==> config.mk <==
export PLATFORM = ihp-sg13g2
export DESIGN_NAME = c_mod_counter_mc
export DESIGN_NICKNAME = d
export VERILOG_FILES = /design/src/rtl/c_mod_counter_mc_pkg.sv /design/src/rtl/c_mod_step.sv /design/src/rtl/c_mod_counter_mc.sv
export SDC_FILE = /design/constraint.sdc
export NUM_CORES = 1
export LEC_CHECK = 0
export BUFFER_PORTS_ARGS = -buffer_cell sg13g2_buf_1
export CORE_MARGIN = 25
export CORE_UTILIZATION = 45
export CTS_CLUSTER_DIAMETER = 60
export DETAILED_ROUTE_END_ITERATION = 10
export PLACE_DENSITY = 0.72
export SLEW_MARGIN = 20
export SYNTH_ARGS = -nofsm -noshare
export SYNTH_HDL_FRONTEND = slang
export SYNTH_HIERARCHICAL = 1
export SYNTH_SLANG_ARGS = --single-unit
==> constraint.sdc <==
create_clock -name clk -period 2.5 [get_ports clk]
set_clock_uncertainty 0.2 [all_clocks]
set_input_delay 0.375 -clock clk [delete_from_list [all_inputs] [get_ports clk]]
set_output_delay 0.375 -clock clk [all_outputs]
set_load 0.03 [all_outputs]
==> src/rtl/c_mod_counter_mc_pkg.sv <==
`default_nettype none
// ============================================================================
// Module      : c_mod_counter_mc_pkg
// Description : Shared range helpers and saturation-mode constants for the
//               modulo counter bank.
// Revision    : 1.0 - initial release
// ============================================================================
package c_mod_counter_mc_pkg;

    localparam int unsigned c_sat_mode_wrap = 0;
    localparam int unsigned c_sat_mode_sat  = 1;

    // Smallest r with (1 << r) >= v.
    function automatic int unsigned clogb(input longint unsigned v);
        int unsigned r;
        r = 0;
        for (int i = 0; i < 64; i++) begin
            if ((64'd1 << i) < v) begin
                r = i + 1;
            end
        end
        return r;
    endfunction

    // Number of leading bits (of w) that a and b share.
    function automatic int unsigned common_prefix_len(input longint unsigned a,
                                                      input longint unsigned b,
                                                      input int unsigned     w);
        int unsigned n;
        bit          same;
        n    = 0;
        same = 1'b1;
        for (int i = 63; i >= 0; i--) begin
            if (i < int'(w) && same) begin
                if (a[i] == b[i]) begin
                    n = n + 1;
                end else begin
                    same = 1'b0;
                end
            end
        end
        return n;
    endfunction

endpackage : c_mod_counter_mc_pkg
`default_nettype wire

==> src/rtl/c_mod_step.sv <==
`default_nettype none
// ============================================================================
// Module      : c_mod_step
// Description : Combinational next-state logic for one modulo counter channel.
// Revision    : 1.0 - initial release
// ============================================================================
module c_mod_step
    import c_mod_counter_mc_pkg::*;
#(
    parameter int unsigned width     = 4,
    parameter int unsigned min_value = 0,
    parameter int unsigned max_value = 15,
    parameter int unsigned sat_mode  = c_sat_mode_wrap
) (
    input  logic [width-1:0] i_count,
    input  logic             i_incr,
    input  logic             i_decr,
    input  logic             i_load,
    input  logic [width-1:0] i_load_data,
    output logic [width-1:0] o_next_count,
    output logic             o_wrap,
    output logic             o_load_err
);

    localparam logic [width-1:0] c_min = width'(min_value);
    localparam logic [width-1:0] c_max = width'(max_value);

    logic w_lo_ok;
    logic w_hi_ok;

    // Bounds that coincide with the natural limits of the word need no compare.
    generate
        if (min_value == 0) begin : g_lo_free
            assign w_lo_ok = 1'b1;
        end else begin : g_lo_chk
            assign w_lo_ok = (i_load_data >= c_min);
        end
        if (64'(max_value) == ((64'd1 << width) - 64'd1)) begin : g_hi_free
            assign w_hi_ok = 1'b1;
        end else begin : g_hi_chk
            assign w_hi_ok = (i_load_data <= c_max);
        end
    endgenerate

    always_comb begin
        o_next_count = i_count;
        o_wrap       = 1'b0;
        o_load_err   = 1'b0;
        if (i_load) begin
            if (w_lo_ok && w_hi_ok) begin
                o_next_count = i_load_data;
            end else begin
                o_next_count = c_min;
                o_load_err   = 1'b1;
            end
        end else if (i_incr && !i_decr) begin
            if (i_count == c_max) begin
                o_wrap = 1'b1;
                if (sat_mode == c_sat_mode_wrap) begin
                    o_next_count = c_min;
                end
            end else begin
                o_next_count = i_count + width'(1);
            end
        end else if (i_decr && !i_incr) begin
            if (i_count == c_min) begin
                o_wrap = 1'b1;
                if (sat_mode == c_sat_mode_wrap) begin
                    o_next_count = c_max;
                end
            end else begin
                o_next_count = i_count - width'(1);
            end
        end
    end

endmodule : c_mod_step
`default_nettype wire

==> src/rtl/c_mod_counter_mc.sv <==
`default_nettype none
// ============================================================================
// Module      : c_mod_counter_mc
// Description : Bank of independent registered modulo counters with
//               wrap/saturate, parallel load and boundary flags.
// Revision    : 1.0 - initial release
// ============================================================================
module c_mod_counter_mc
    import c_mod_counter_mc_pkg::*;
#(
    parameter int unsigned num_channels = 4,
    parameter int unsigned width        = 4,
    parameter int unsigned min_value    = 0,
    parameter int unsigned max_value    = (1 << width) - 1,
    parameter int unsigned reset_value  = min_value,
    parameter int unsigned sat_mode     = c_sat_mode_wrap
) (
    input  logic                          clk,
    input  logic                          reset,
    input  logic [num_channels-1:0]       load,
    input  logic [num_channels*width-1:0] load_data,
    input  logic [num_channels-1:0]       incr,
    input  logic [num_channels-1:0]       decr,
    output logic [num_channels*width-1:0] count,
    output logic [num_channels-1:0]       at_min,
    output logic [num_channels-1:0]       at_max,
    output logic [num_channels-1:0]       wrapped,
    output logic [num_channels-1:0]       load_err
);

    localparam logic [width-1:0] c_min = width'(min_value);
    localparam logic [width-1:0] c_max = width'(max_value);
    localparam logic [width-1:0] c_rst = width'(reset_value);

    generate
        if (width < 1) begin : g_err_width
            $error("c_mod_counter_mc: width must be at least 1");
        end
        if (max_value < min_value) begin : g_err_order
            $error("c_mod_counter_mc: max_value below min_value");
        end
        if (clogb(64'(max_value) + 64'd1) > width) begin : g_err_fit
            $error("c_mod_counter_mc: max_value does not fit in width bits");
        end
        if (reset_value < min_value || reset_value > max_value) begin : g_err_reset
            $error("c_mod_counter_mc: reset_value outside [min_value,max_value]");
        end
        if (sat_mode != c_sat_mode_wrap && sat_mode != c_sat_mode_sat) begin : g_err_mode
            $error("c_mod_counter_mc: unsupported sat_mode");
        end
    endgenerate

    logic [num_channels-1:0][width-1:0] r_count;
    logic [num_channels-1:0]            r_at_min;
    logic [num_channels-1:0]            r_at_max;
    logic [num_channels-1:0]            r_wrapped;
    logic [num_channels-1:0]            r_load_err;

    logic [num_channels-1:0][width-1:0] w_next;
    logic [num_channels-1:0]            w_wrap;
    logic [num_channels-1:0]            w_load_err;

    generate
        for (genvar c = 0; c < num_channels; c++) begin : g_ch
            c_mod_step #(
                .width     (width),
                .min_value (min_value),
                .max_value (max_value),
                .sat_mode  (sat_mode)
            ) u_step (
                .i_count      (r_count[c]),
                .i_incr       (incr[c]),
                .i_decr       (decr[c]),
                .i_load       (load[c]),
                .i_load_data  (load_data[c*width +: width]),
                .o_next_count (w_next[c]),
                .o_wrap       (w_wrap[c]),
                .o_load_err   (w_load_err[c])
            );
        end
    endgenerate

    // Flags are registered from the next count so they align with count.
    always_ff @(posedge clk or posedge reset) begin
        if (reset) begin
            r_count    <= {num_channels{c_rst}};
            r_at_min   <= {num_channels{c_rst == c_min}};
            r_at_max   <= {num_channels{c_rst == c_max}};
            r_wrapped  <= '0;
            r_load_err <= '0;
        end else begin
            r_count    <= w_next;
            r_wrapped  <= w_wrap;
            r_load_err <= w_load_err;
            for (int c = 0; c < int'(num_channels); c++) begin
                r_at_min[c] <= (w_next[c] == c_min);
                r_at_max[c] <= (w_next[c] == c_max);
            end
        end
    end

    assign count    = r_count;
    assign at_min   = r_at_min;
    assign at_max   = r_at_max;
    assign wrapped  = r_wrapped;
    assign load_err = r_load_err;

endmodule : c_mod_counter_mc
`default_nettype wire

==> ihp-sg13g2_excerpts/config.mk <==
# From ihp-sg13g2/config.mk (excerpt)
# The design's config.mk overrides what is set with ?=.
export DONT_USE_CELLS += \
sg13g2_lgcp_1 \
sg13g2_sighold \
sg13g2_slgcp_1 \
sg13g2_dfrbp_2
export MIN_ROUTING_LAYER    ?= Metal2
export MAX_ROUTING_LAYER    ?= Metal5
==> ihp-sg13g2_excerpts/tech.lef <==
# From ihp-sg13g2/lef/sg13g2_tech.lef (excerpt)
LAYER Metal1
  TYPE ROUTING ;
  DIRECTION HORIZONTAL ;
  PITCH 0.42 ;
  WIDTH 0.16 ;
END Metal1
LAYER Metal2
  TYPE ROUTING ;
  DIRECTION VERTICAL ;
  PITCH 0.48 ;
  WIDTH 0.20 ;
END Metal2
LAYER Metal3
  TYPE ROUTING ;
  DIRECTION HORIZONTAL ;
  PITCH 0.42 ;
  WIDTH 0.20 ;
END Metal3
LAYER Metal4
  TYPE ROUTING ;
  DIRECTION VERTICAL ;
  PITCH 0.48 ;
  WIDTH 0.20 ;
END Metal4
LAYER Metal5
  TYPE ROUTING ;
  DIRECTION HORIZONTAL ;
  PITCH 0.42 ;
  WIDTH 0.20 ;
END Metal5
# From ihp-sg13g2/lef/sg13g2_stdcell.lef (excerpt)
SITE CoreSite
  CLASS CORE ;
  SIZE 0.48 BY 3.78 ;
END CoreSite
==> ihp-sg13g2_excerpts/setRC.tcl <==
# From ihp-sg13g2/setRC.tcl (excerpt)
# Resistance in kohm and capacitance in pF, per um of wire. Final timing uses extracted values instead.
set_layer_rc -layer Metal2 -resistance 2.53519E-03 -capacitance 1.69121E-04
set_layer_rc -layer Metal3 -resistance 1.54329E-03 -capacitance 1.82832E-04
set_layer_rc -layer Metal4 -resistance 6.31424E-04 -capacitance 1.66454E-04
set_layer_rc -layer Metal5 -resistance 6.84051E-04 -capacitance 8.57431E-05
set_wire_rc -signal -resistance 2.07259E-03 -capacitance 1.73072E-04
set_wire_rc -clock -resistance 2.48603E-03 -capacitance 1.44812E-04
==> ihp-sg13g2_excerpts/cells.lib <==
/* Excerpt of the cell library that the flow read, with its values unchanged. It holds, for a
   selection of cell families, the type with the most total area after synthesis (run 1). It also
   covers part of the worst setup path after layout (run 1). Some of that path's arcs have their
   delay table, with only the index points near the path's slews and loads. Where several tables fit
   an arc's edges, the slowest sets its delay; tables that set no delay on this path are left out.
   Other cells, attributes and tables are omitted. */
/* ihp-sg13g2/lib/sg13g2_stdcell_typ_1p20V_25C.lib */
library (sg13g2_stdcell_typ_1p20V_25C) {
  delay_model : table_lookup;
  capacitive_load_unit (1,pf);
  leakage_power_unit : "1pW";
  time_unit : "1ns";
  voltage_unit : "1V";
  nom_temperature : 25;
  nom_voltage : 1.2;
  operating_conditions (sg13g2_stdcell_typ_1p20V_25C) {
    process : 1;
    temperature : 25;
    voltage : 1.2;
  }
  lu_table_template (TIMING_DELAY_7x7ds1) {
    variable_1 : input_net_transition;
    variable_2 : total_output_net_capacitance;
  }
  cell (sg13g2_dfrbpq_1) {
    area : 48.9888;
    cell_leakage_power : 510.516;
    pin (Q) {
      direction : "output";
      function : "IQ";
      max_capacitance : 0.3;
      timing () {
        related_pin : "CLK";
        timing_sense : non_unate;
        timing_type : rising_edge;
        cell_rise (TIMING_DELAY_7x7ds1) {
          index_1 ("0.0186, 0.0966");
          index_2 ("0.001, 0.0234");
          values ( \
            "0.156312, 0.221556", \
            "0.193883, 0.259702" \
          );
        }
      }
    }
    pin (CLK) {
      direction : "input";
      capacitance : 0.00276968;
    }
    pin (D) {
      direction : "input";
      capacitance : 0.00141962;
    }
    pin (RESET_B) {
      direction : "input";
      capacitance : 0.00508666;
    }
    ff (IQ,IQN) {
      clear : "RESET_B'";
      clocked_on : "CLK";
      next_state : "D";
    }
  }
  cell (sg13g2_mux2_1) {
    area : 18.144;
    pin (X) {
      direction : "output";
      function : "(!S*A0)+(S*A1)";
      max_capacitance : 0.3;
      timing () {
        related_pin : "S";
        timing_sense : negative_unate;
        timing_type : combinational;
        when : "(A0 * !A1)";
        cell_rise (TIMING_DELAY_7x7ds1) {
          index_1 ("0.0186, 0.0966");
          index_2 ("0.001, 0.0234");
          values ( \
            "0.115562, 0.184804", \
            "0.148863, 0.218209" \
          );
        }
      }
    }
    pin (A0) {
      direction : "input";
      capacitance : 0.00278055;
    }
    pin (A1) {
      direction : "input";
      capacitance : 0.00288461;
    }
    pin (S) {
      direction : "input";
      capacitance : 0.00505031;
    }
  }
  cell (sg13g2_nand2_1) {
    area : 7.2576;
    cell_leakage_power : 81.2456;
    pin (Y) {
      direction : "output";
      function : "!(A*B)";
      max_capacitance : 0.3;
    }
    pin (A) {
      direction : "input";
      capacitance : 0.00288593;
    }
    pin (B) {
      direction : "input";
      capacitance : 0.00297812;
    }
  }
  cell (sg13g2_nand4_1) {
    area : 10.8864;
    pin (Y) {
      direction : "output";
      function : "!(A*B*C*D)";
      max_capacitance : 0.3;
      timing () {
        related_pin : "B";
        timing_sense : negative_unate;
        timing_type : combinational;
        cell_fall (TIMING_DELAY_7x7ds1) {
          index_1 ("0.0186, 0.0966");
          index_2 ("0.001, 0.0234, 0.039");
          values ( \
            "0.0712232, 0.249198, 0.371532", \
            "0.0971045, 0.281225, 0.404159" \
          );
        }
      }
    }
    pin (A) {
      direction : "input";
      capacitance : 0.00287103;
    }
    pin (B) {
      direction : "input";
      capacitance : 0.00301034;
    }
    pin (C) {
      direction : "input";
      capacitance : 0.00302907;
    }
    pin (D) {
      direction : "input";
      capacitance : 0.00299934;
    }
  }
  cell (sg13g2_nor2_1) {
    area : 7.2576;
    cell_leakage_power : 82.9235;
    pin (Y) {
      direction : "output";
      function : "!(A+B)";
      max_capacitance : 0.3;
    }
    pin (A) {
      direction : "input";
      capacitance : 0.00304068;
    }
    pin (B) {
      direction : "input";
      capacitance : 0.00291906;
    }
  }
  cell (sg13g2_nor2b_2) {
    area : 12.7008;
    pin (Y) {
      direction : "output";
      function : "!(A+!B_N)";
      max_capacitance : 0.6;
      timing () {
        related_pin : "B_N";
        timing_sense : positive_unate;
        timing_type : combinational;
        cell_rise (TIMING_DELAY_7x7ds1) {
          index_1 ("0.0186, 0.0966");
          index_2 ("0.001, 0.0468, 0.078");
          values ( \
            "0.0785573, 0.213982, 0.30378", \
            "0.116584, 0.252127, 0.34221" \
          );
        }
      }
    }
    pin (A) {
      direction : "input";
      capacitance : 0.00567165;
    }
    pin (B_N) {
      direction : "input";
      capacitance : 0.00268047;
    }
  }
  cell (sg13g2_o21ai_1) {
    area : 9.072;
    cell_leakage_power : 126.64;
    pin (Y) {
      direction : "output";
      function : "!((A1+A2)*B1)";
      max_capacitance : 0.3;
    }
    pin (A1) {
      direction : "input";
      capacitance : 0.00337155;
    }
    pin (A2) {
      direction : "input";
      capacitance : 0.0033406;
    }
    pin (B1) {
      direction : "input";
      capacitance : 0.00320963;
    }
  }
  cell (sg13g2_or4_1) {
    area : 14.5152;
    pin (X) {
      direction : "output";
      function : "(A+B+C+D)";
      max_capacitance : 0.3;
      timing () {
        related_pin : "D";
        timing_sense : positive_unate;
        timing_type : combinational;
        cell_fall (TIMING_DELAY_7x7ds1) {
          index_1 ("0.0966, 0.174");
          index_2 ("0.001, 0.0234, 0.039");
          values ( \
            "0.166576, 0.253652, 0.295168", \
            "0.190548, 0.278023, 0.319844" \
          );
        }
      }
    }
    pin (A) {
      direction : "input";
      capacitance : 0.00258785;
    }
    pin (B) {
      direction : "input";
      capacitance : 0.00249715;
    }
    pin (C) {
      direction : "input";
      capacitance : 0.00246439;
    }
    pin (D) {
      direction : "input";
      capacitance : 0.00238229;
    }
  }
  cell (sg13g2_xnor2_1) {
    area : 14.5152;
    cell_leakage_power : 194.767;
    pin (Y) {
      direction : "output";
      function : "!(A^B)";
      max_capacitance : 0.3;
    }
    pin (A) {
      direction : "input";
      capacitance : 0.00562179;
    }
    pin (B) {
      direction : "input";
      capacitance : 0.00508831;
    }
  }
}
Use of the excerpt's cells after synthesis (run 1)
- instances and area (library cell ; count ; area (um^2)):
    dfrbpq_1 ; 32 ; 1567.6
    nand2_1 ; 24 ; 174.2
    nor2_1 ; 16 ; 116.1
    xnor2_1 ; 8 ; 116.1
    o21ai_1 ; 12 ; 108.9
    nor2b_2 ; 8 ; 101.6
    mux2_1 ; 4 ; 72.6
    or4_1 ; 4 ; 58.1
    nand4_1 ; 4 ; 43.5
    other types (14) ; 69 ; 796.2
    all cells ; 181 ; 3154.9

Cell delays on the worst setup path of the routed design (run 1)
With extracted wires. A load is pins plus wire; the timer also models wire resistance, so a delay can differ from the table's value at that load.
- path type: reg2reg
- launch clock arrival: 0.2161 ns
- arc by arc (library cell ; arc ; edges ; wire delay to the input (ns) ; input transition (ns) ; fanout ; load capacitance (pF) ; cell delay (ns)):
    dfrbpq_1 ; CLK to Q ; rise to rise ; 0.0000 ; 0.0343 ; 4 ; 0.0217 ; 0.2242
    nor2b_2 ; B_N to Y ; rise to rise ; 0.0003 ; 0.0953 ; 4 ; 0.0156 ; 0.1593
    nand2_1 ; A to Y ; rise to fall ; 0.0001 ; 0.0849 ; 1 ; 0.0079 ; 0.0831
    mux2_1 ; S to X ; fall to rise ; 0.0001 ; 0.0648 ; 1 ; 0.0046 ; 0.1465
    nand4_1 ; B to Y ; rise to fall ; 0.0000 ; 0.0376 ; 3 ; 0.0121 ; 0.1663
    or4_1 ; D to X ; fall to fall ; 0.0002 ; 0.1629 ; 1 ; 0.0028 ; 0.1941
- data arrival time: 1.1902 ns
- data required time: 2.3988 ns
- path slack: 1.2087 ns

==> results of run 1 <==
==> registers in the layout, summed over array words and instances (netlist names) <==
register,count
at_max,4
wrapped,4
load_err,4
count,16
at_min,4
==> worst max-delay path by stage <==
stage,from,endpoint,slack [ps],cells past startpoint
after floorplan,reset,at_max[0]$_DFF_PP0_,1160,1
after global placement,incr[2],at_min[2]$_DFF_PP1_,1000,6
after detailed placement,incr[2],at_min[2]$_DFF_PP1_,960,6
after CTS,count[8]$_DFF_PP0_,at_min[2]$_DFF_PP1_,1190,5
after global routing,count[12]$_DFF_PP0_,at_min[3]$_DFF_PP1_,1100,5
final,count[8]$_DFF_PP0_,at_min[2]$_DFF_PP1_,1210,5
==> area by class of cell <==
type                       instances  share of cell area
inverter                           5            0.007342
clock buffer                       9             0.03524
multi-input combinational        132              0.3896
timing repair buffer              70              0.1371
tie                                4            0.007832
sequential                        32              0.4229
==> cells by family (layout without fill, tap and decap cells) <==
group,count (synthesis),after routing
mux,8,8
compound gates,20,20
xor+xnor,16,16
simple gates,88,88
flops,32,32
buf+inv,13,84
other cells,4,4
==> per-stage QoR <==
stage | utilization | instance area, um2 | setup slack, ps | std cells
2_1_floorplan | - | 3155 | 1163 | 181
3_3_place_gp | 0.5425 | 3576 | 997.2 | 243
3_5_place_dp | 0.5425 | 3576 | 955.3 | 243
4_1_cts | 0.5623 | 3707 | 1195 | 252
5_1_grt | 0.5623 | 3707 | 1102 | 252
6_report | 0.5623 | 3707 | 1209 | 252
==> where the power goes <==
part	switching, mW	internal, mW	total [mW]
logic	0.139	0.0988	0.238
registers	0.0352	0.748	0.784
clock network	0.107	0.131	0.238
total	0.281	0.978	1.26
==> placed cells by master (no fill, tap or decap), types with 5 or more instances in the layout <==
cell type / instances
a22oi_1: 8
buf_1: 70
buf_4: 9
dfrbpq_1: 32
inv_1: 5
nand2_1: 24
nand3b_1: 8
nor2_1: 16
nor2b_2: 8
o21ai_1: 12
xnor2_1: 8
xor2_1: 8
==> metal layers <==
metal,track usage,part of all wire
Metal3,0.06916,0.43
Metal5,0,0
Metal2,0.1170,0.56
Metal4,0,0.0019
==> qor.csv, run 1 <==
stage,metric,value,unit
floorplanning,Tap Count,0,
floorplanning,DIE WIDTH,133.7,um
worst_setup_path,cell count of the worst reg-to-reg path,5,
logic_synthesis,Commonest cells post-synth,"dfrbpq_1 (32), nand2_1 (24), nor2_1 (16), o21ai_1 (12)",
floorplanning,die area,17890,um2
timing,Hold WS,94.60,ps
worst_setup_path,CP Data Required Time,2400,ps
worst_setup_path,Worst Path Max Fanout,4,
logic_synthesis,yosys synthesis warning count,7,
hold_path,hold endpoint,wrapped[1]$_DFF_PP0_,
cts,clock sinks,32,
layout,Fill cells,360,
global_route,initial antenna violation count,0,
worst_setup_path,FF-to-FF End,at_min[2]$_DFF_PP1_,
timing,pins over their fanout limit,0,
route,Vias,1350,
worst_setup_path,r2r setup slk,1210,ps
timing,unrepaired setup endpoints after global routing,no,
floorplanning,IO Pins,62,
cts,"Gates resized, CTS repair",0,
power,PD cells,339.8,nW/um2
timing,post-route clock period utilization,0.5165,
route,WL Metal2,3.236,mm
power,overall power,1.260,mW
timing,Final setup viols,0,
logic_synthesis,syn_nets,211,
logic_synthesis,most area-consuming cells after synthesis,"dfrbpq_1 (50%), nand2_1 (5.5%), nor2_1 (3.7%), xnor2_1 (3.7%), xor2_1 (3.7%)",
cts,CTS buffer count,9,
cts,H-tree depth,3,
route,detailed-route vias per instance,5.357,
cts,clock latency on the worst-skew pair,220,ps
timing,relative slew slack,0.9194,
outcome,status,completed,
cts,CTS tree,done,
route,Antenna Violating Nets Remaining,0,
layout,fraction of layout cells with a size suffix above 1,0.1151,
cts,buffer count from post-CTS setup fixing,0,
route,DR WL Metal4,11,um
worst_setup_path,critical path class,flop to flop,
timing,Worst Max-Slew Pin Slew,202.0,ps
worst_setup_path,Slowest cell on crit path,dfrbpq_1,
hold_path,Hold Crit Start,load[1],
global_route,global-route wire length before repair,8.683,mm
timing,final slew viol count,0,
floorplanning,Site Rows,21,
worst_setup_path,worst-path cell chain,"nor2b_2, nand2_1, mux2_1, nand4_1, or4_1",
worst_setup_path,Crit path max-delay family,simple AND/OR/NAND/NOR gates,
global_route,largest net degree at the start of global routing,9,
hold_path,Worst Hold Class,primary input to flop,
logic_synthesis,post-synthesis xor/xnor area fraction,0.07361,
logic_synthesis,post-synthesis simple-gate area fraction,0.2737,
worst_setup_path,worst r2r src,count[8]$_DFF_PP0_,
floorplanning,core area,6592,um2
logic_synthesis,Seq cells post-synth,32,
logic_synthesis,largest family of logic cells by synthesized area,simple AND/OR/NAND/NOR gates,
flow_run,max-cap viol count,0,
timing,Fmax,774.4,MHz
worst_setup_path,crit end category,flop,
layout,FF+latch area,1568,um2
place,GP Congestion,0.5444,
route,number of DRC markers in iteration 0,40,
cts,Worst-path clk slew,30,ps
logic_synthesis,area fraction of the dominant cell type after synthesis,0.4969,
logic_synthesis,post-synthesis cell area,3155,um2
power,peak supply drop,2232,uV
global_route,GRT Util Overall,0.04516,
hold_path,worst hold path cell count,2,
logic_synthesis,ys flop type,dfrbpq_1,
global_route,vias in the first global route,1366,
route,DRT Pass-1 Iters,4,
logic_synthesis,mux share of post-synthesis cell area,0.04831,
worst_setup_path,CP max stage delay,220,ps
cts,hold-fix buffers at CTS,0,
logic_synthesis,Synth cell types,23,
timing,Final Hold Fails,0,
layout,multi-input logic area,1444,um2
route,drt drc,0,
logic_synthesis,Syn Inst Count,181,
layout,diode count,0,
place,quantity of I/O buffers inserted on ports,61,
worst_setup_path,crit path launch type,flop,
power,Pleak,200.1,nW
timing,Setup TNS Final,0,ps
layout,Layout area overhead,17.48,%
floorplanning,die height,133.7,um
route,wire per inst,22.76,um
logic_synthesis,"Seq/Total Area, Yosys",0.4969,
logic_synthesis,cell with the most instances after synthesis,dfrbpq_1,
route,total routed wirelength,5.736,mm
layout,nets,284,
place,post-DP HPWL,4.810,mm
floorplanning,Initial Util,0.4787,
logic_synthesis,biggest area consumer among synthesized cells,dfrbpq_1,
cts,clk buf depth,2,
worst_setup_path,Worst EP arrival,1190,ps
cts,root buffer cell,buf_4,
worst_setup_path,Buf/Inv on CP,0,
timing,Final min period,1291,ps
logic_synthesis,"Avg Cell Area, Syn",17.43,um2
logic_synthesis,compound-gate portion of the synthesized area,0.06201,
route,routed wl Metal3,2.487,mm
global_route,total gr overflow,0,
Power figures use the tool's default switching activity.
==> run 2, diff against run 1 <==
Clock period 2.5 ns to 1.2 ns, I/O delays scaled along.
==> run 2 against run 1 <==
Core utilization increased by 9.0 points. Routed wire length increased by 16%. Sequential power increased by 110%. Design area increased by 16%. Combinational power increased to 2.5 times the previous value. Clock power increased by 150%. The flow now finishes with violations (negative setup slack). Worst hold slack got worse by 43 ps. Via count increased by 18%. Fmax increased by 1.4%.
==> qor.csv, run 2 (synthesized netlist as in run 1, its figures left out) <==
stage,metric,value,unit
layout,Final Instance Area,4298,um2
timing,post-route clock period utilization,1.061,
worst_setup_path,Crit path max-delay family,simple AND/OR/NAND/NOR gates,
cts,root buffer cell,buf_4,
place,GP Congestion,0.5232,
timing,pins over their fanout limit,0,
hold_path,Worst Hold Class,primary input to flop,
cts,clk buf depth,2,
worst_setup_path,critical path class,flop to flop,
outcome,status,finished with violations,
layout,Largest register FFs,16,
timing,Fmax,785.2,MHz
floorplanning,Tap Count,0,
place,Post-DP Area,3843,um2
timing,relative slew slack,0.9224,
worst_setup_path,crit path launch type,flop,
worst_setup_path,worst-path cell chain,"nor2b_2, buf_1, mux2_2, xnor2_1, o21ai_1, and4_2",
cts,CTS buffer count,9,
cts,clock latency on the worst-skew pair,220,ps
place,quantity of I/O buffers inserted on ports,61,
cts,H-tree depth,3,
floorplanning,DIE WIDTH,133.7,um
worst_setup_path,worst r2r src,count[0]$_DFF_PP0_,
layout,final std cells w/o fill,311,
layout,final core occ,0.6521,
place,post-DP HPWL,5.199,mm
global_route,initial antenna violation count,0,
global_route,largest net degree at the start of global routing,9,
global_route,total gr overflow,0,
global_route,GRT Util Overall,0.05098,
hold_path,Hold Crit Start,load_data[5],
route,wire per inst,21.32,um
layout,fraction of layout cells with a size suffix above 1,0.1415,
power,Pleak,165.6,nW
cts,CTS tree,done,
outcome,failing checks,negative setup slack,
route,drt drc,0,
route,Vias,1597,
timing,unrepaired setup endpoints after global routing,yes,
worst_setup_path,Buf/Inv on CP,1,
layout,Layout area overhead,36.23,%
timing,Final setup viols,6,
layout,"commonest non-fill, non-tap cell in the layout",buf_1,
cts,Worst-path clk slew,40,ps
route,DRT Pass-1 Iters,4,
timing,Worst Max-Slew Pin Slew,194.6,ps
global_route,global-route wire length before repair,9.964,mm
floorplanning,die area,17890,um2
worst_setup_path,CP Data Required Time,1100,ps
floorplanning,IO Pins,62,
timing,Final Hold Fails,0,
cts,clock sinks,32,
worst_setup_path,CP max stage delay,200,ps
floorplanning,Site Rows,21,
floorplanning,core area,6592,um2
route,Antenna Violating Nets Remaining,0,
worst_setup_path,crit end category,flop,
worst_setup_path,Worst EP arrival,1170,ps
floorplanning,die height,133.7,um
route,detailed-route vias per instance,5.135,
layout,diode count,0,
timing,Final Worst Setup Slack,-73.58,ps
worst_setup_path,Worst Setup SP,count[0]$_DFF_PP0_,
route,total routed wirelength,6.630,mm
timing,Final min period,1274,ps
place,# placed instances,276,
timing,final slew viol count,0,
floorplanning,Initial Util,0.4787,
power,PD cells,656.2,nW/um2
power,peak supply drop,4602,uV
layout,Fill cells,350,
layout,nets,336,
route,number of DRC markers in iteration 0,59,
worst_setup_path,Worst Path Max Fanout,4,
worst_setup_path,Slowest cell on crit path,dfrbpq_2,
timing,Setup TNS Final,-238.3,ps
layout,most frequent cells in the layout,"buf_1 (110), dfrbpq_1 (24), nand2_1 (22), nor2_1 (16), dlygate4sd3_1 (14)",
global_route,vias in the first global route,1612,
flow_run,max-cap viol count,0,
## run 2: changes by cell type in the layout (fill, tap and decap cells not counted), sizes merged
cell         before  now
buf              79  124
dlygate4sd3       0   14
## run 2: area by class of cell
type                       count  area, um2  area share
multi-input combinational    132       1452      0.3377
inverter                       5      27.22    0.006332
tie                            4      29.03    0.006754
clock buffer                  16      181.4     0.04221
sequential                    32       1582      0.3681
timing repair buffer         122       1027      0.2389
## run 2: stage by stage
step	setup slack (ps)	power, mW	hold WS, ps
2_1_floorplan	14.01	2.013	105.2
3_3_place_gp	-97.26	2.201	162.3
3_5_place_dp	-91.00	2.209	173.9
4_1_cts	-14.92	2.830	30.66
5_1_grt	-108.8	2.953	53.25
6_report	-73.58	2.821	51.25
## run 2: tightest hold or removal path, cell delays in order
cell and delay (ps):
buf_1 50, nand2_1 40, o21ai_1 80, buf_1 80
## run 2: metal layers
metal   share of wire  wire, um  track usage
Metal2           0.55      3645       0.1263
Metal3           0.41      2743      0.08013
Metal4          0.036       240     0.003106
Metal5              0         0            0
## run 2: worst paths after layout
check,end,slack (ps),cells after the start
hold reg to reg,wrapped[1]$_DFF_PP0_,220,2
setup / recovery,at_max[0]$_DFF_PP0_,-70,6
setup reg to reg,at_max[0]$_DFF_PP0_,-70,6
max in group asynchronous,at_max[2]$_DFF_PP0_,430,4
min in group asynchronous,count[13]$_DFF_PP0_,70,2
hold / removal,count[5]$_DFF_PP0_,50,4
## run 2: report_power, final
| part | total (mW) | switching (mW) | internal (mW) |
|---|---|---|---|
| Clock | 0.585 | 0.246 | 0.339 |
| Sequential | 1.63 | 0.0615 | 1.57 |
| Combinational | 0.605 | 0.332 | 0.273 |
## run 2: timing repair
action	in CTS	in global routing
pin swaps	2	9
endpoints found under the setup margin	4	8
resized for setup	0	3
endpoints found under the hold margin	14	0
hold buffers	14	0
setup buffers	0	5
==> run 3, diff against run 2 <==
--- a/config.mk
+++ b/config.mk
@@ -11,4 +11,5 @@
 export CTS_CLUSTER_DIAMETER = 60
 export DETAILED_ROUTE_END_ITERATION = 10
+export HOLD_SLACK_MARGIN = 0.1
 export PLACE_DENSITY = 0.72
 export SLEW_MARGIN = 20
==> constraint.sdc (replaced) <==
create_clock -name clk -period 1.2 [get_ports clk]
set_clock_uncertainty 0.2 [all_clocks]
set_input_delay 0 -clock clk [delete_from_list [all_inputs] [get_ports clk]]
set_output_delay 0 -clock clk [all_outputs]
set_load 0.03 [all_outputs]
==> run 3 against run 2 <==
Total power grew 1.7%. Fmax grew 2.3%. Core utilization grew 1.5 points. Setup slack gained 28 ps. Routed wire length grew 7.0%. Highest routed layer unchanged. Largest power group unchanged. The flow finishes with violations (negative hold slack, negative setup slack). Die area is the same. Clock-buffer cell count is the same.
==> qor.csv, run 3 (synthesized netlist as in run 1, its figures left out) <==
stage,metric,value,unit
route,Vias,1611,
outcome,failing checks,"negative hold slack, negative setup slack",
global_route,initial antenna violation count,0,
place,quantity of I/O buffers inserted on ports,61,
worst_setup_path,last element of the critical path,at_min[2]$_DFF_PP1_,
global_route,largest net degree at the start of global routing,9,
place,GP Congestion,0.5196,
cts,root buffer cell,buf_4,
worst_setup_path,Worst EP arrival,1150,ps
timing,Fmax,803.1,MHz
global_route,total gr overflow,0,
floorplanning,DIE WIDTH,133.7,um
worst_setup_path,Slowest cell on crit path,or4_1,
cts,clk buf depth,2,
flow_run,max-cap viol count,0,
timing,post-route clock period utilization,1.038,
floorplanning,Tap Count,0,
worst_setup_path,worst r2r src,count[8]$_DFF_PP0_,
floorplanning,IO Pins,62,
cts,hold-fix buffers at CTS,26,
cts,clock latency on the worst-skew pair,220,ps
timing,Worst Max-Slew Pin Slew,205.4,ps
floorplanning,core area,6592,um2
worst_setup_path,FF-to-FF End,at_min[2]$_DFF_PP1_,
hold_path,Worst Hold Class,primary input to flop,
timing,Hold WS,-24.90,ps
layout,final std cells w/o fill,310,
timing,Final Hold Fails,4,
worst_setup_path,Worst Setup SP,count[8]$_DFF_PP0_,
floorplanning,die height,133.7,um
worst_setup_path,r2r setup slk,-50,ps
power,peak supply drop,4945,uV
layout,final core occ,0.6669,
route,DR WL Metal4,213,um
worst_setup_path,CP max stage delay,200,ps
route,wire per inst,22.89,um
power,overall power,2.867,mW
route,drt drc,0,
global_route,GRT Util Overall,0.05420,
worst_setup_path,crit end category,flop,
route,number of DRC markers in iteration 0,50,
timing,relative slew slack,0.9181,
route,WL Metal2,3.980,mm
floorplanning,Initial Util,0.4787,
cts,H-tree depth,3,
layout,Largest register FFs,16,
place,# placed instances,253,
floorplanning,Site Rows,21,
power,Pleak,163.9,nW
outcome,status,finished with violations,
route,DRT Pass-1 Iters,4,
layout,nets,335,
worst_setup_path,Worst Path Max Fanout,4,
route,Antenna Violating Nets Remaining,0,
timing,unrepaired setup endpoints after global routing,yes,
timing,final slew viol count,0,
timing,pins over their fanout limit,0,
worst_setup_path,cell count of the worst reg-to-reg path,5,
cts,CTS tree,done,
timing,Final min period,1245,ps
layout,Layout area overhead,39.33,%
worst_setup_path,CP Data Required Time,1100,ps
floorplanning,die area,17890,um2
global_route,global-route wire length before repair,10.78,mm
worst_setup_path,worst-path cell chain,"nor2b_2, nand2_2, mux2_1, nand4_1, or4_1",
cts,CTS buffer count,9,
layout,diode count,0,
route,total routed wirelength,7.095,mm
timing,Final Worst Setup Slack,-45.20,ps
layout,"commonest non-fill, non-tap cell in the layout",buf_1,
layout,Fill cells,345,
timing,Setup TNS Final,-172.0,ps
timing,Final setup viols,7,
layout,most frequent cells in the layout,"buf_1 (101), dlygate4sd3_1 (25), dfrbpq_1 (23), nand2_1 (22), nor2_1 (16)",
route,routed wl Metal3,2.901,mm
route,detailed-route vias per instance,5.197,
layout,fraction of layout cells with a size suffix above 1,0.1387,
global_route,vias in the first global route,1684,
cts,clock sinks,32,
worst_setup_path,crit path launch type,flop,
worst_setup_path,critical path class,flop to flop,
cts,Worst-path clk slew,40,ps
place,post-DP HPWL,5.071,mm
power,PD cells,652.2,nW/um2
==> run 3: cell count changes in the layout (fill, tap and decap cells not counted) <==
| cell | previous run | this run |
|---|---|---|
| dfrbpq_2 | 8 | 9 |
| buf_1 | 110 | 101 |
| and2_1 | 4 | 2 |
| dlygate4sd3_1 | 14 | 25 |
| and2_2 | 4 | 6 |
| buf_2 | 4 | 0 |
| dlygate4sd2_1 | 0 | 1 |
| dfrbpq_1 | 24 | 23 |
==> run 3: worst min path at each step <==
stage,end,cells past startpoint,slack [ps],from
floorplan,count[10]$_DFF_PP0_,2,-70,load_data[10]
global placement,wrapped[2]$_DFF_PP0_,2,-10,load[2]
detailed placement,wrapped[2]$_DFF_PP0_,2,-10,load[2]
CTS,wrapped[0]$_DFF_PP0_,5,-40,decr[0]
global route,wrapped[2]$_DFF_PP0_,5,-0.5,incr[2]
finish,wrapped[2]$_DFF_PP0_,5,-20,incr[2]
==> run 3: final cells by class <==
type	instances	area, um2	share of cell area
inverter	5	27.22	0.006191
clock buffer	16	181.4	0.04127
tie	4	29.03	0.006603
sequential	32	1584	0.3603
multi-input combinational	132	1455	0.3310
timing repair buffer	121	1119	0.2546
==> run 3: repair_timing <==
action                                  4_1_cts  5_1_grt
gates resized for setup                       1        5
setup buffers                                 2       13
endpoints found under the hold margin        46        9
endpoints found under the setup margin        6        8
pin swaps                                     4        8
==> run 3: per-stage QoR <==
step / cell area (um2) / worst slack [ps]
floorplan: 3170 / 14.01
global placement: 3663 / -46.83
detailed placement: 3663 / -49.02
CTS: 4287 / -16.05
global route: 4396 / -92.70
finish: 4396 / -45.20
==> run 3: worst max-delay path, delay by kind of cell (launching register included) <==
kind          cells  cell delay, ps
mux               1             140
flops             1             190
simple gates      4             610
==> run 3: report_power, final <==
group / internal, mW / switching (mW)
Combinational: 0.296 / 0.338
Sequential: 1.57 / 0.0628
Clock: 0.339 / 0.260
==> run 3: routing by layer <==
layer | vias to the layer above | part of all wire | global-route usage
Metal1 | 887 | - | -
Metal2 | 701 | 0.56 | 0.1392
Metal3 | 23 | 0.41 | 0.08391
Metal4 | 0 | 0.030 | 0
Metal5 | - | 0 | 0
